--- src/rtl/lowpass_invert_if.sv ---
// -----------------------------------------------------------------------------
// lowpass_invert_if
// Sample-stream bundle for lowpass_invert.
//   clear     : synchronous restart request (master -> slave)
//   en        : input-sample strobe         (master -> slave)
//   x         : low-pass output sample      (master -> slave)
//   u         : reconstructed sample        (slave -> master)
//   u_valid   : one-cycle strobe for new u  (slave -> master)
//   sat       : u was clipped               (slave -> master)
//   primed    : previous sample is held     (slave -> master)
//   sat_count : saturation event counter    (slave -> master)
// -----------------------------------------------------------------------------
`timescale 1ns/1ps
interface lowpass_invert_if #(
   parameter int WIDTH = 30
);
   logic                    clear;
   logic                    en;
   logic signed [WIDTH-1:0] x;
   logic signed [WIDTH-1:0] u;
   logic                    u_valid;
   logic                    sat;
   logic                    primed;
   logic [15:0]             sat_count;

   modport master (
      output clear, en, x,
      input  u, u_valid, sat, primed, sat_count
   );

   modport slave (
      input  clear, en, x,
      output u, u_valid, sat, primed, sat_count
   );
endinterface

--- src/rtl/lowpass_invert.sv ---
// -----------------------------------------------------------------------------
// lowpass_invert
// Streaming inverse of a first-order low-pass with pole 1 - 2^-L2_ALPHA:
//   u[n] = x[n-1] + 2^L2_ALPHA * (x[n] - x[n-1]), clipped to WIDTH bits.
// Two-stage pipeline (difference, then scale/add/saturate) behind a
// two-state priming FSM (EMPTY -> RUN).
//
// Ports:
//   clk   : rising-edge clock
//   rst_n : asynchronous active-low reset
//   bus   : lowpass_invert_if.slave (clear, en, x in; u, u_valid, sat,
//           primed, sat_count out)
//
// Build option:
//   LOWPASS_INVERT_SATCOUNT_EN : when defined, sat_count is a saturating
//   16-bit count of clipped outputs (cleared by reset only); otherwise it
//   is tied to zero.
// -----------------------------------------------------------------------------
`timescale 1ns/1ps
module lowpass_invert #(
   parameter int WIDTH    = 30,
   parameter int L2_ALPHA = 16
) (
   input  logic            clk,
   input  logic            rst_n,
   lowpass_invert_if.slave bus
);

   // Wide enough for the shifted (WIDTH+1)-bit difference plus x_prev.
   localparam int TW = WIDTH + L2_ALPHA + 2;

   typedef enum logic {
      ST_EMPTY = 1'b0,
      ST_RUN   = 1'b1
   } state_t;

   state_t                  r_state;
   state_t                  w_state_nxt;
   logic                    w_run_accept;

   logic signed [WIDTH-1:0] r_x_prev;
   logic signed [WIDTH:0]   r_d_p1;
   logic signed [WIDTH-1:0] r_xb_p1;
   logic                    r_vld_p1;

   logic signed [TW-1:0]    w_d_ext;
   logic signed [TW-1:0]    w_xb_ext;
   logic signed [TW-1:0]    w_t;
   logic                    w_fire_p2;

   logic signed [WIDTH-1:0] r_u_p2;
   logic                    r_sat_p2;
   logic                    r_vld_p2;

   // In range iff every bit from the sign of the WIDTH-bit result upward
   // agrees; anything else cannot be represented in WIDTH bits.
   function automatic logic is_ovf(input logic signed [TW-1:0] t);
      logic [TW-WIDTH:0] top;
      top = t[TW-1:WIDTH-1];
      return !((&top) || !(|top));
   endfunction

   function automatic logic signed [WIDTH-1:0] clip(input logic signed [TW-1:0] t);
      logic signed [WIDTH-1:0] res;
      if (is_ovf(t)) begin
         res = t[TW-1] ? {1'b1, {(WIDTH-1){1'b0}}} : {1'b0, {(WIDTH-1){1'b1}}};
      end else begin
         res = t[WIDTH-1:0];
      end
      return res;
   endfunction

   // Clear is applied before the sample: en with clear re-primes.
   always_comb begin
      w_state_nxt  = r_state;
      w_run_accept = 1'b0;
      if (bus.clear) begin
         w_state_nxt = ST_EMPTY;
      end
      if (bus.en) begin
         w_state_nxt  = ST_RUN;
         w_run_accept = (r_state == ST_RUN) && !bus.clear;
      end
   end

   always_ff @(posedge clk or negedge rst_n) begin
      if (!rst_n) begin
         r_state <= ST_EMPTY;
      end else begin
         r_state <= w_state_nxt;
      end
   end

   // ---- stage 1: exact difference against the held previous sample ----
   always_ff @(posedge clk or negedge rst_n) begin
      if (!rst_n) begin
         r_x_prev <= '0;
         r_vld_p1 <= 1'b0;
      end else begin
         r_vld_p1 <= w_run_accept;
         if (bus.en) begin
            r_x_prev <= bus.x;
         end
      end
   end

   always_ff @(posedge clk) begin
      if (w_run_accept) begin
         r_d_p1  <= $signed({bus.x[WIDTH-1], bus.x}) - $signed({r_x_prev[WIDTH-1], r_x_prev});
         r_xb_p1 <= r_x_prev;
      end
   end

   // ---- stage 2: scale, add, saturate ----
   assign w_d_ext   = {{(TW-WIDTH-1){r_d_p1[WIDTH]}}, r_d_p1};
   assign w_xb_ext  = {{(TW-WIDTH){r_xb_p1[WIDTH-1]}}, r_xb_p1};
   assign w_t       = (w_d_ext <<< L2_ALPHA) + w_xb_ext;
   // clear also kills a result already sitting in stage 1.
   assign w_fire_p2 = r_vld_p1 && !bus.clear;

   always_ff @(posedge clk or negedge rst_n) begin
      if (!rst_n) begin
         r_u_p2   <= '0;
         r_sat_p2 <= 1'b0;
         r_vld_p2 <= 1'b0;
      end else begin
         r_vld_p2 <= w_fire_p2;
         if (w_fire_p2) begin
            r_u_p2   <= clip(w_t);
            r_sat_p2 <= is_ovf(w_t);
         end
      end
   end

`ifdef LOWPASS_INVERT_SATCOUNT_EN
   logic [15:0] r_sat_cnt;

   always_ff @(posedge clk or negedge rst_n) begin
      if (!rst_n) begin
         r_sat_cnt <= '0;
      end else if (w_fire_p2 && is_ovf(w_t) && (r_sat_cnt != 16'hFFFF)) begin
         r_sat_cnt <= r_sat_cnt + 16'd1;
      end
   end

   assign bus.sat_count = r_sat_cnt;
`else
   assign bus.sat_count = 16'd0;
`endif

   assign bus.u       = r_u_p2;
   assign bus.u_valid = r_vld_p2;
   assign bus.sat     = r_sat_p2;
   assign bus.primed  = (r_state == ST_RUN);

endmodule

--- src/flat_wrapper.sv ---
// flat-port wrapper written by rule: the top's interface ports become plain ports
module lowpass_invert_flat 
#(
   parameter int WIDTH    = 30,
   parameter int L2_ALPHA = 16
)
  (clk, rst_n, bus_clear, bus_en, bus_x, bus_u, bus_u_valid, bus_sat, bus_primed, bus_sat_count);
  lowpass_invert_if #(.WIDTH(WIDTH)) bus_i ();
  input  logic clk;
  input  logic rst_n;
  input wire logic [$bits(bus_i.clear)-1:0] bus_clear;
  input wire logic [$bits(bus_i.en)-1:0] bus_en;
  input wire logic [$bits(bus_i.x)-1:0] bus_x;
  output wire logic [$bits(bus_i.u)-1:0] bus_u;
  output wire logic [$bits(bus_i.u_valid)-1:0] bus_u_valid;
  output wire logic [$bits(bus_i.sat)-1:0] bus_sat;
  output wire logic [$bits(bus_i.primed)-1:0] bus_primed;
  output wire logic [$bits(bus_i.sat_count)-1:0] bus_sat_count;
  assign bus_i.clear = bus_clear;
  assign bus_i.en = bus_en;
  assign bus_i.x = bus_x;
  assign bus_u = bus_i.u;
  assign bus_u_valid = bus_i.u_valid;
  assign bus_sat = bus_i.sat;
  assign bus_primed = bus_i.primed;
  assign bus_sat_count = bus_i.sat_count;
  lowpass_invert #(.WIDTH(WIDTH), .L2_ALPHA(L2_ALPHA)) u_core (.clk(clk), .rst_n(rst_n), .bus(bus_i));
endmodule
--- config.mk ---
export PLATFORM = ihp-sg13g2
export DESIGN_NAME = lowpass_invert_flat
export DESIGN_NICKNAME = d
export VERILOG_FILES = /design/src/rtl/lowpass_invert_if.sv /design/src/rtl/lowpass_invert.sv /design/src/flat_wrapper.sv
export SDC_FILE = /design/constraint.sdc
export NUM_CORES = 1
export LEC_CHECK = 0
export CORE_MARGIN = 22
export CORE_UTILIZATION = 45
export CTS_CLUSTER_DIAMETER = 120
export DETAILED_ROUTE_END_ITERATION = 8
export DONT_BUFFER_PORTS = 1
export PLACE_DENSITY = 0.67
export SYNTH_ARGS = -nofsm -noshare
export SYNTH_HDL_FRONTEND = slang
export SYNTH_SLANG_ARGS = --single-unit
--- constraint.sdc ---
create_clock -name clk -period 3.2 [get_ports clk]
set_input_delay 0.48 -clock clk [delete_from_list [all_inputs] [get_ports clk]]
set_output_delay 0.48 -clock clk [all_outputs]
set_load 0.02 [all_outputs]
# Yosys cells after proc, flatten, opt, wreduce, memory -nomap -nowiden

Index checks and enable logic that the tools add are counted.

Reduce and logical (&&, ||, !) cells: 9
Mux-type cells: 5
Add/sub/neg operators: 2

Operators by type and width:

| operator                                       | number |
|---|---|
| 30-bit 2-to-1 mux                              | 2 |
| 47-bit by 30-bit adder with 48-bit output      | 1 |
| 30-bit by 30-bit subtractor with 31-bit output | 1 |
| 19-bit AND reduction                           | 1 |
| 19-bit OR reduction                            | 1 |
| 1-bit zero test                                | 3 |
| 1-bit 2-to-1 mux                               | 3 |
| 1-bit logical AND                              | 2 |
| 2-bit nonzero test                             | 1 |
| 1-bit logical OR                               | 1 |

Output and inout bits: 49
Bits in registers: 125
Word-level logic and storage cells: 24
Input bits: 34

# Logic depth before layout (Yosys ltp)

Word-level depth: 5
Mapped depth: 18
Depth with buffers taken out: 14

# Worst setup path after synthesis

Ideal clock, no wire load.

Path kind: in2reg
From: input port bus_x[2]
To: register u_core.r_d_p1[29]
Cell stages on the path: 17
Setup slack: 0.680 ns
Buffers on the path: 3
Setup time: 0.128 ns
Data arrival time: 2.392 ns
Required time: 3.072 ns
Cells stage by stage: buf_2 > inv_1 > a221oi_1 > a221oi_1 > buf_2 > o21ai_1 > o21ai_1 > a221oi_1 > nor4_1 > or3_1 > buf_2 > o21ai_1 > nand3_1 > a221oi_1 > nor3_1 > xnor2_1 > o21ai_1

Longest elaborated chain between the ends: 1

Ends and longest elaborated chain:

| what                                           | line                  | source |
|---|---|---|
| from (decl)                                    | flat_wrapper.sv:13    | `input wire logic [$bits(bus_i.x)-1:0] bus_x;` |
| 30-bit by 30-bit subtractor with 31-bit output | lowpass_invert.sv:109 | `r_d_p1 <= $signed({bus.x[WIDTH-1], bus.x}) - $signed({r_x_prev[WIDTH-1], r_x_prev});` |
| to (signal assigned)                           | lowpass_invert.sv:109 |  |
| to (decl)                                      | lowpass_invert.sv:42  | `logic signed [WIDTH:0] r_d_p1;` |

No other way between the ends.
A chain may end at the register's enable or synchronous reset.

# Final worst setup path

From: register u_core.r_d_p1[0]
To: register u_core.r_u_p2[10], in the netlist u_core.bus.u[10]

Longest elaborated chain between the ends: 5
Elaborated cells between the ends (all ways): 7
Those cells by class: 1 x add/sub; 2 x mux; 4 x reduce/logical

Ends and longest elaborated chain:

| what                                          | line                  | source |
|---|---|---|
| 47-bit by 30-bit adder with 48-bit output (*) | lowpass_invert.sv:117 | `assign w_t = (w_d_ext <<< L2_ALPHA) + w_xb_ext;` |
| 19-bit OR reduction                           | lowpass_invert.sv:60  | `return !((&top) \|\| !(\|top));` |
| 1-bit zero test                               | lowpass_invert.sv:60  |  |
| 1-bit logical OR                              | lowpass_invert.sv:60  |  |
| 30-bit 2-to-1 mux (*)                         | lowpass_invert.sv:65  | `if (is_ovf(t)) begin` |
| to (signal assigned)                          | lowpass_invert.sv:129 | `r_u_p2 <= clip(w_t);` |
| to (decl)                                     | lowpass_invert.sv:51  | `logic signed [WIDTH-1:0] r_u_p2;` |

Every way passes the cells marked *; elsewhere a longest branch is shown, timed or not.

==> flow_summary.toml <==
[pwr]
cell_internal_pwr_mw = 4.47
seq_power_share_pct = 48.0
netSwitchingFraction_pct = 24.7
power_frac_clock_pct = 35.0
share_comb_of_total_power_pct = 17.0
worst_ir_drop_vdd_uv = 11600
cellLeakagePower_nw = 1080
p_per_area_nw_per_um2 = 372
power_switching_mw = 1.47

[floorplanning]
taps = 0
start_util_pct = 45.4
fp-row-count = 47
die_width_um = 223
die_h_um = 223
ioPinCount = 83
core_region_area_um2 = 31800
die_area_um2 = 49800

[yosys]
syn-cell-area_um2 = 14500
ys_seq_area_share_pct = 42.4
ys_top_cells_by_area = "sg13g2_dfrbpq_1, sg13g2_mux2_1, sg13g2_nand2_1"
synth_cells = 931
synth-seq-cells = 125
synth_top_cells_by_count = "sg13g2_dfrbpq_1, sg13g2_nand2_1, sg13g2_o21ai_1, sg13g2_buf_1, sg13g2_mux2_1"
synth_largest_type_area_fraction_pct = 42.4
ys.warnings.count = 1
synth_ff_type = "sg13g2_dfrbpq_1"
synth_top_area_cell = "sg13g2_dfrbpq_1"
syn_avg_cell_area_um2 = 15.5
yosysUniqueCellTypes = 39

[route]
drc = 0
drt_first_pass_iters = 4
ant_nets = 0
via_cell_ratio = 6.22
route.detailed.wl_per_inst_um = 26.7
wl_um = 27200
first_iter_violations = 289
vias = 6335

[cells_and_area]
ff_latch_area_um2 = 6120
insertedDiodeCount = 0
number_of_nets_in_the_layout = 1052
multiInputGateArea_um2 = 7230
final_core_util_pct = 50.3
post_route_cells_drive_above_1_share_pct = 6.87
fillers = 1834
stdcell_count = 1019
area_growth_syn_to_layout_pct = 10.6

[timing]
fmax_mhz = 350
final.period_utilization_pct = 89.3
worstMarginPinSlew_ps = 402
finalMaxSlewViolations = 0
fin_worst_hold_slack_ps = 192
drv_fanout = 1
timing.slew.headroom_pct = 84.0
fin_setup_tns_ps = 0
setup_viol_count_final = 0
report.final.hold_viol_count = 0
grt_setup_unrepaired = "false"
timing.final.crit_period_ps = 2860
finClkSkew_ps = 8.33

[setup_path]
worst_setup_path_start_kind = "flip-flop"
slowest_stage = "sg13g2_and4_2"
slowest_delay_ps = 240
crit_chain = "a21o_2, a221oi_1, and4_1, nor4_2, a21o_1, buf_1, a21oi_1, o21ai_1, nand4_1, nor4_1, and4_2, a22oi_1, nand3_1, buf_1, nand3_1"
critPathArrivalTime_ps = 3090
worstPathRequired_ps = 3430
crit_fanout = 8
end_kind = "flip-flop"
timing.setup.critical_path_class = "flip-flop to flip-flop"

[placement]
placement.io_buffers = 0
placedCellCount = 963
post-dp-hpwl_um = 20700
place.gp.congestion = 0.510

[cts]
postCtsResizedCells = 0
insertion_delay_ps = 370
cts-htree-levels = 5
tritoncts.num_buffers = 49
worst_setup_hold_path_clk_slew_ps = 20
cts_tree = "done"
clock_sinks = 125
max-clock-path-buffers = 3
root_buffer = "sg13g2_buf_8"

[global_routing]
grt_pass1_wl_um = 42600
gr-usage-all-layers_pct = 7.32
overall_overflow_remaining_after_global_route = 0
grt_start_max_net_pins = 65
grt_pass1_vias = 6474
antenna_found_initial = 0

[min_path]
hold_path.class = "input pin to flip-flop"

[outcome]
status = "finished with violations"
failing_checks = "max-fanout violations"

[job]
cap_viol_max_count = 0
[cells by family (layout without fill, tap and decap cells)]
logic type,after synthesis,in the layout,synth area share [%]
other,2,77,0.100
AOI/OAI and AO/OA,176,176,12.4
xor gates and xnor gates,83,83,8.33
buffers and inverters,124,137,7.52
DFF,125,125,42.4
muxes,56,56,7.05
and+or+nand+nor,365,365,22.3
[cell usage in the layout, fill, tap and decap left out, types with 16 or more instances in the layout]
cell             Yosys  final
sg13g2_nand2_1     125    125
sg13g2_dfrbpq_1    125    125
sg13g2_o21ai_1      86     86
sg13g2_tiehi         1     61
sg13g2_mux2_1       54     54
sg13g2_xnor2_1      49     49
sg13g2_buf_1        64     47
sg13g2_inv_1        37     40
sg13g2_nor2_1       39     39
sg13g2_nand3_1      36     36
sg13g2_xor2_1       34     34
sg13g2_buf_8        11     33
sg13g2_a21oi_1      31     31
sg13g2_nand2b_1     28     28
sg13g2_a22oi_1      28     28
sg13g2_nor3_1       25     25
sg13g2_nor2b_1      22     22
sg13g2_and2_1       19     19
sg13g2_a21o_1       16     16
sg13g2_tielo         1     16
sg13g2_buf_16        1     16
[routing by layer]
layer | vias to the layer above | routed length, um | track usage, %
Metal1 | 3347 | - | -
Metal4 | 0 | 635 | 0
Metal3 | 77 | 13000 | 12.6
Metal2 | 2911 | 13500 | 17.1
Metal5 | - | 0 | 0
[sequential cells by signal, summed over array words and instances (netlist names)]
register            count
u_core.bus.primed       1
u_core.bus.sat          1
u_core.bus.u           30
u_core.bus.u_valid      1
u_core.r_d_p1          31
u_core.r_vld_p1         1
u_core.r_x_prev        30
u_core.r_xb_p1         30
[power groups by stage]
stage	Sequential, mW	Clock, mW	Combinational (mW)
after floorplan	2.71	0	0.968
after global placement	2.87	0	0.982
after detailed placement	2.88	0	0.997
after CTS	2.86	2.10	1.00
after global routing	2.90	2.18	1.12
final	2.85	2.08	1.01
[worst max-delay path: cells and delay by family, from the launching register on]
family | cells | cell delay (ps)
simple gates | 7 | 1300
compound gates | 6 | 820
buf+inv | 2 | 380
flops | 1 | 220
[stage by stage]
| step | power (mW) | area [um^2] | setup slack [ps] |
|---|---|---|---|
| 5_1_grt | 6.21 | 16000 | 91.9 |
| 6_report | 5.94 | 16000 | 341 |
| 3_5_place_dp | 3.87 | 14400 | 252 |
| 4_1_cts | 5.96 | 16000 | 216 |
| 2_1_floorplan | 3.68 | 15000 | 680 |
| 3_3_place_gp | 3.85 | 14400 | 317 |
[timing repair]
action,in CTS,in global routing
hold buffers,0,0
setup buffers,0,4
endpoints found under the setup margin,0,6
[cell type report]
| cell class | instances | area share [%] |
|---|---|---|
| repair buffers | 48 | 2.22 |
| clock buffers | 49 | 9.41 |
| clock inverters | 3 | 0.102 |
| tie cells | 77 | 3.49 |
| inverters | 37 | 1.26 |
| multi-input cells | 680 | 45.2 |
| flip-flops and latches | 125 | 38.3 |
[path summary, 6_finish.rpt]
path | to | cells past startpoint | slack [ps] | from
setup / recovery | u_core.bus.u[10] | 15 | 340 | u_core.r_d_p1[0]
hold / removal | u_core.r_x_prev[4] | 1 | 190 | bus_en
setup reg to reg | u_core.bus.u[10] | 15 | 340 | u_core.r_d_p1[0]
hold reg to reg | u_core.r_xb_p1[15] | 2 | 300 | u_core.r_xb_p1[15]
max in group asynchronous | u_core.r_x_prev[28] | 0 | 2910 | rst_n
min in group asynchronous | u_core.r_x_prev[14] | 0 | 220 | rst_n
No activity file was read; power rests on OpenSTA's default activity.
